## src/rtl/cla_pkg.sv

```systemverilog
// Shared definitions for the 28-bit CLA accumulator slice.
package cla_pkg;
  localparam int CLA_W       = 28;
  localparam int COUNT_W_DEF = 8;

  typedef enum logic [1:0] {
    IDLE  = 2'd0,
    ACCUM = 2'd1,
    DONE  = 2'd2
  } state_t;
endpackage

```

## src/rtl/cla28_accumulator_if.sv

```systemverilog
// Burst control, operand stream and result stream of the accumulator.
interface cla28_accumulator_if
  import cla_pkg::*;
#(
  parameter int WIDTH   = CLA_W,
  parameter int COUNT_W = COUNT_W_DEF
);
  logic               start;
  logic [COUNT_W-1:0] len;
  logic               in_valid;
  logic               in_ready;
  logic [WIDTH-1:0]   in_data;
  logic               out_valid;
  logic               out_ready;
  logic [WIDTH-1:0]   out_sum;
  logic               out_wrap;
  logic [COUNT_W-1:0] out_count;
  logic               busy;

  modport slave (
    input  start, len, in_valid, in_data, out_ready,
    output in_ready, out_valid, out_sum, out_wrap, out_count, busy
  );

  modport master (
    output start, len, in_valid, in_data, out_ready,
    input  in_ready, out_valid, out_sum, out_wrap, out_count, busy
  );
endinterface

```

## src/rtl/cla28_accumulator_cla.sv

```systemverilog
// 28-bit carry-lookahead adder: seven 4-bit lookahead groups, with the
// group carries resolved from group generate/propagate terms.
module CLA28bit
  import cla_pkg::*;
(
  input  logic [CLA_W-1:0] A,
  input  logic [CLA_W-1:0] B,
  output logic [CLA_W-1:0] S
);
  localparam int NGRP = CLA_W / 4;

  logic [CLA_W-1:0] w_g;
  logic [CLA_W-1:0] w_p;
  logic [CLA_W-1:0] w_c;
  logic [NGRP-1:0]  w_grp_g;
  logic [NGRP-1:0]  w_grp_p;
  logic [NGRP-1:0]  w_grp_cin;

  assign w_g = A & B;
  assign w_p = A ^ B;

  genvar gi;
  generate
    for (gi = 0; gi < NGRP; gi++) begin : g_grp
      logic [3:0] w_lg;
      logic [3:0] w_lp;
      logic       w_ci;
      assign w_lg = w_g[gi*4 +: 4];
      assign w_lp = w_p[gi*4 +: 4];
      assign w_ci = w_grp_cin[gi];
      assign w_c[gi*4 + 0] = w_ci;
      assign w_c[gi*4 + 1] = w_lg[0] | (w_lp[0] & w_ci);
      assign w_c[gi*4 + 2] = w_lg[1] | (w_lp[1] & w_lg[0]) | (w_lp[1] & w_lp[0] & w_ci);
      assign w_c[gi*4 + 3] = w_lg[2] | (w_lp[2] & w_lg[1]) | (w_lp[2] & w_lp[1] & w_lg[0])
                           | (w_lp[2] & w_lp[1] & w_lp[0] & w_ci);
      assign w_grp_g[gi] = w_lg[3] | (w_lp[3] & w_lg[2]) | (w_lp[3] & w_lp[2] & w_lg[1])
                         | (w_lp[3] & w_lp[2] & w_lp[1] & w_lg[0]);
      assign w_grp_p[gi] = &w_lp;
    end
  endgenerate

  // Group-level carry chain; carry into the LSB group is zero.
  always_comb begin
    logic v_c;
    v_c       = 1'b0;
    w_grp_cin = '0;
    for (int k = 0; k < NGRP; k++) begin
      w_grp_cin[k] = v_c;
      v_c          = w_grp_g[k] | (w_grp_p[k] & v_c);
    end
  end

  assign S = w_p ^ w_c;
endmodule

```

## src/rtl/cla28_accumulator.sv

```systemverilog
// Burst accumulator: sums a programmed number of operands through CLA28bit
// and offers the sum, sticky wrap flag and beat count on a result handshake.
module cla28_accumulator
  import cla_pkg::*;
#(
  parameter int WIDTH   = CLA_W,
  parameter int COUNT_W = COUNT_W_DEF
)(
  input  logic                clk,
  input  logic                rst,
  cla28_accumulator_if.slave  bus
);
  state_t             r_state;
  state_t             w_state_next;
  logic [WIDTH-1:0]   r_acc;
  logic [WIDTH-1:0]   w_sum;
  logic               r_wrap;
  logic [COUNT_W-1:0] r_remaining;
  logic [COUNT_W-1:0] r_count;
  logic               w_fire;
  logic               w_load;

  assign w_fire = (r_state == ACCUM) && bus.in_valid;
  assign w_load = (r_state == IDLE) && bus.start;

  CLA28bit u_cla (
    .A (r_acc),
    .B (bus.in_data),
    .S (w_sum)
  );

  // Next-state selection.
  always_comb begin
    w_state_next = r_state;
    case (r_state)
      IDLE:    if (bus.start) w_state_next = (bus.len == '0) ? DONE : ACCUM;
      ACCUM:   if (w_fire && (r_remaining == COUNT_W'(1))) w_state_next = DONE;
      DONE:    if (bus.out_ready) w_state_next = IDLE;
      default: w_state_next = IDLE;
    endcase
  end

  // State register.
  always_ff @(posedge clk) begin
    if (rst) r_state <= IDLE;
    else     r_state <= w_state_next;
  end

  // Accumulator, sticky wrap and beat counters; a sum smaller than the old
  // accumulator means the add carried out of bit 27.
  always_ff @(posedge clk) begin
    if (rst) begin
      r_acc       <= '0;
      r_wrap      <= 1'b0;
      r_remaining <= '0;
      r_count     <= '0;
    end else if (w_load) begin
      r_acc       <= '0;
      r_wrap      <= 1'b0;
      r_remaining <= bus.len;
      r_count     <= '0;
    end else if (w_fire) begin
      r_acc       <= w_sum;
      r_wrap      <= r_wrap | (w_sum < r_acc);
      r_remaining <= r_remaining - COUNT_W'(1);
      r_count     <= r_count + COUNT_W'(1);
    end
  end

  assign bus.in_ready  = (r_state == ACCUM);
  assign bus.out_valid = (r_state == DONE);
  assign bus.busy      = (r_state == ACCUM) || (r_state == DONE);
  assign bus.out_sum   = r_acc;
  assign bus.out_wrap  = r_wrap;
  assign bus.out_count = r_count;
endmodule

```

## src/flat_wrapper.sv

```systemverilog
// flat-port wrapper written by rule: the top's interface ports become plain ports
module cla28_accumulator_flat import cla_pkg::*;
#(
  parameter int WIDTH   = CLA_W,
  parameter int COUNT_W = COUNT_W_DEF
)
  (clk, rst, bus_start, bus_len, bus_in_valid, bus_in_data, bus_out_ready, bus_in_ready, bus_out_valid, bus_out_sum, bus_out_wrap, bus_out_count, bus_busy);
  cla28_accumulator_if #(.WIDTH(WIDTH), .COUNT_W(COUNT_W)) bus_i ();
  input  logic clk;
  input  logic rst;
  input wire logic [$bits(bus_i.start)-1:0] bus_start;
  input wire logic [$bits(bus_i.len)-1:0] bus_len;
  input wire logic [$bits(bus_i.in_valid)-1:0] bus_in_valid;
  input wire logic [$bits(bus_i.in_data)-1:0] bus_in_data;
  input wire logic [$bits(bus_i.out_ready)-1:0] bus_out_ready;
  output wire logic [$bits(bus_i.in_ready)-1:0] bus_in_ready;
  output wire logic [$bits(bus_i.out_valid)-1:0] bus_out_valid;
  output wire logic [$bits(bus_i.out_sum)-1:0] bus_out_sum;
  output wire logic [$bits(bus_i.out_wrap)-1:0] bus_out_wrap;
  output wire logic [$bits(bus_i.out_count)-1:0] bus_out_count;
  output wire logic [$bits(bus_i.busy)-1:0] bus_busy;
  assign bus_i.start = bus_start;
  assign bus_i.len = bus_len;
  assign bus_i.in_valid = bus_in_valid;
  assign bus_i.in_data = bus_in_data;
  assign bus_i.out_ready = bus_out_ready;
  assign bus_in_ready = bus_i.in_ready;
  assign bus_out_valid = bus_i.out_valid;
  assign bus_out_sum = bus_i.out_sum;
  assign bus_out_wrap = bus_i.out_wrap;
  assign bus_out_count = bus_i.out_count;
  assign bus_busy = bus_i.busy;
  cla28_accumulator #(.WIDTH(WIDTH), .COUNT_W(COUNT_W)) u_core (.clk(clk), .rst(rst), .bus(bus_i));
endmodule
```

## config.mk

```make
export PLATFORM = asap7
export DESIGN_NAME = cla28_accumulator_flat
export DESIGN_NICKNAME = d
export VERILOG_FILES = /design/src/rtl/cla_pkg.sv /design/src/rtl/cla28_accumulator_if.sv /design/src/rtl/cla28_accumulator_cla.sv /design/src/rtl/cla28_accumulator.sv /design/src/flat_wrapper.sv
export SDC_FILE = /design/constraint.sdc
export NUM_CORES = 1
export LEC_CHECK = 0
export ABC_CLOCK_PERIOD_IN_PS = 1020
export BUFFER_PORTS_ARGS = -buffer_cell BUFx4_ASAP7_75t_R
export CELL_PAD_IN_SITES_DETAIL_PLACEMENT = 1
export CELL_PAD_IN_SITES_GLOBAL_PLACEMENT = 1
export CORE_ASPECT_RATIO = 2
export CORE_MARGIN = 2
export CORE_UTILIZATION = 40
export CORNER = TC
export CTS_CLUSTER_SIZE = 28
export DETAILED_ROUTE_END_ITERATION = 16
export PLACE_DENSITY = 0.85
export SETUP_SLACK_MARGIN = 30.0
export SLEW_MARGIN = 25
export SYNTH_ARGS = -nofsm -noshare
export SYNTH_HDL_FRONTEND = slang
export SYNTH_SLANG_ARGS = --single-unit
```

## constraint.sdc

```tcl
# times in ps, capacitances in fF
create_clock -name clk -period 1020 [get_ports clk]
set_input_delay 102 -clock clk [delete_from_list [all_inputs] [get_ports clk]]
set_output_delay 102 -clock clk [all_outputs]
set_load 1 [all_outputs]
```

==> impl_metrics.ini <==
[clock_tree]
clkLatencyLatePin_ps = 60
cts_tree = built
root_buffer = BUFx4
cts_buffers = 5
cts_setup_buffers = 0
clock_sinks = 47
clockBufferDepth = 2
cts-htree-levels = 2
path_clk_slew_ps = 31
cts_resized = 0
hold_buffers = 0

[setup_path]
r2r_start = u_core.bus.out_sum[5]$_SDFFE_PP0P_
critical_path_required_ps = 1078
reg2regPathDepth = 16
worstPathArrival_ps = 612
startpoint_type = flop
crit_path_end_kind = flop
crit_type = reg2reg
path_max_fanout = 6
r2r_end = u_core.bus.out_wrap$_SDFFE_PP0P_
ff2ff_setup_slack_ps = 466

[route]
drt_first_iter_violations = 62
wl_mm = 1.243
drt_first_pass_iters = 4
vias_per_cell = 6.407
drc_errors = 0
route.vias.total = 3998
final_antenna_net_count = 0
wire_per_inst_um = 1.992

[global_routing]
busiest_layer = M3
grt_max_degree = 52
m3_usage = 0.1469
grt_pass1_wl_mm = 1.979
m4_usage = 0.02121
grt_use_total = 0.06065
globalRouteOverflowTotal = 0
grt_pass1_vias = 4106
globalRoutem2Util = 0.09520

[timing]
final-hold-violation-count = 0
fin_worst_skew_ps = 4.794
drv_slew = 0
clock.fmax_mhz = 1805
setup_viol = 0
tns_ps = 0
slew_headroom = 0.4501
rsz0062_at_grt = no
layout_worst_path_cycle_share = 0.5433
period_minus_slack_ps = 554.2
tightest_slew_ps = 176.0

[power]
power.switching_mw = 0.04933
switching_share = 0.3207
finalPower_mw = 0.1538
pwr-share-clk = 0.222
internal_power_mw = 0.1045
peakVddDrop_mv = 0.6078
pwr-share-comb = 0.363
seqPwrFrac = 0.415
cellPowerDensity_nw_per_um2 = 2382
p_leak_nw = 61.59

[cells_and_area]
final_cell_mix = BUFx4 (85), INVx1 (50), DFFHQNx1 (47)
fin_nets = 552
fin_util = 0.5006
syn2layout_area_growth_pct = 20.68
drive_above_1_share = 0.4881
postLayoutCellArea_sq_um = 64.59
stdcell_count = 624
mostFrequentLayoutCell = BUFx4
n_antenna_cell = 0

[die]
core_area_sq_um = 129.0
die_x_um = 12.18
fp.dieArea_sq_um = 247.9
io_pins = 81
start_util = 0.4148
die_y_um = 20.36
rows = 59

[outcome]
outcome = finished clean

[placement]
io_buffers = 80
place_congestion = 0.5438
hpwl_mm = 1.035
placed_cell_area_sq_um = 63.70
dpl.cell_count = 616

[hold_path]
min_delay_worst_endpoint = u_core.r_state[1]$_SDFFE_PP0P_
hp-start = rst
hold_path_depth = 2
hold_class = in2reg

[yosys]
synth_area_sq_um = 53.52
syn_avg_cell_area_sq_um = 0.1230
ys.flop_type = DFFHQNx1
ys_ff_latch = 47
synth_fp_nets = 482
yosysSeqAreaShare = 0.2561
yosysWarningCount = 1
synth_cells = 435
synth_cell_types = 41
postSynth.asyncResetShare = 0

[run]
max_cap_violations = 0
[Yosys cell counts, drive strengths merged (2+ instances only)]
library cell,count,share of area
AO221,2,0.0054
BUF,19,0.030
XOR2,8,0.024
OR2,11,0.018
AND3,31,0.051
AO22,8,0.020
MAJ,13,0.032
INV,61,0.054
AOI21,12,0.026
AOI211,7,0.023
AND2,37,0.060
FA,6,0.023
OR3,16,0.026
OAI21,5,0.011
OA211,10,0.022
DFFHQN,47,0.26
OR4,4,0.0076
NAND2,21,0.034
OA21,23,0.044
OA31,4,0.016
XNOR2,38,0.11
NOR2,9,0.015
AO21,18,0.030
AND4,9,0.017
AO32,8,0.017
[sequential cells by signal, indices dropped and copies added (netlist names)]
name / cells
u_core.r_state: 2
u_core.r_remaining: 8
u_core.bus.out_wrap: 1
u_core.bus.out_sum: 28
u_core.bus.out_count: 8
[power groups by stage]
| stage | logic [mW] | clock network (mW) | registers (mW) |
|---|---|---|---|
| finish | 0.0559 | 0.0341 | 0.0638 |
| global route | 0.0587 | 0.0360 | 0.0641 |
| CTS | 0.0564 | 0.0347 | 0.0639 |
| detailed placement | 0.0561 | 0 | 0.0663 |
| global placement | 0.0553 | 0 | 0.0662 |
| floorplan | 0.0434 | 0 | 0.0655 |
[area by class of cell]
cell class | instances | area [sq um]
fillers | 919 | 64.44
well taps | 118 | 3.441
inverters | 61 | 2.887
multi-input cells | 308 | 35.33
clock buffers | 6 | 0.7144
flip-flops and latches | 47 | 13.71
clock inverters | 2 | 0.1750
repair buffers | 82 | 8.340
[metrics by stage]
stage | hold WS (ps) | setup slack [ps]
floorplan | 65.92 | 477.4
global placement | 67.08 | 430.2
detailed placement | 66.70 | 425.6
CTS | 55.13 | 465.4
global route | 53.99 | 442.6
finish | 55.73 | 465.8
[worst max-delay path: stages (launching register included)]
cell and delay, ps:
DFFHQNx1 85, XNOR2x1 35, AND2x2 26, AND4x1 18, OR3x1 36, AO21x1 39
AO21x2 38, AO21x1 26, AND2x2 23, FAx1 23, XNOR2x2 48, OR3x1 34
OAI21x1 10, AOI211x1 13, OR5x1 43, AO211x2 25, AO32x1 27
[metal layers]
metal / routed length, um / vias up
M5: 82 / 0
M1: - / 1596
M3: 702 / 152
M2: 380 / 2180
M7: 0 / -
M6: 0 / 0
M4: 79 / 70
[cells by family after synthesis]
group	Yosys count	share of synthesized area
flip-flops	47	0.2561
AND/OR/NAND/NOR	142	0.2397
XOR/XNOR	46	0.1387
buffers and inverters	80	0.08390
AO/OA/AOI/OAI	101	0.2269
adder cells (fa/ha/maj)	19	0.05475
[worst max-delay path by stage]
stage	to	cells after the start	start	slack, ps
2_1_floorplan	u_core.bus.out_wrap$_SDFFE_PP0P_	17	bus_in_data[4]	477
3_3_place_gp	u_core.bus.out_wrap$_SDFFE_PP0P_	17	bus_in_data[4]	430
3_5_place_dp	u_core.bus.out_wrap$_SDFFE_PP0P_	17	bus_in_data[4]	426
4_1_cts	u_core.bus.out_wrap$_SDFFE_PP0P_	16	u_core.bus.out_sum[5]$_SDFFE_PP0P_	465
5_1_grt	u_core.bus.out_wrap$_SDFFE_PP0P_	15	u_core.bus.out_sum[5]$_SDFFE_PP0P_	443
6_report	u_core.bus.out_wrap$_SDFFE_PP0P_	16	u_core.bus.out_sum[5]$_SDFFE_PP0P_	466
(Power assumes the default switching activity.)
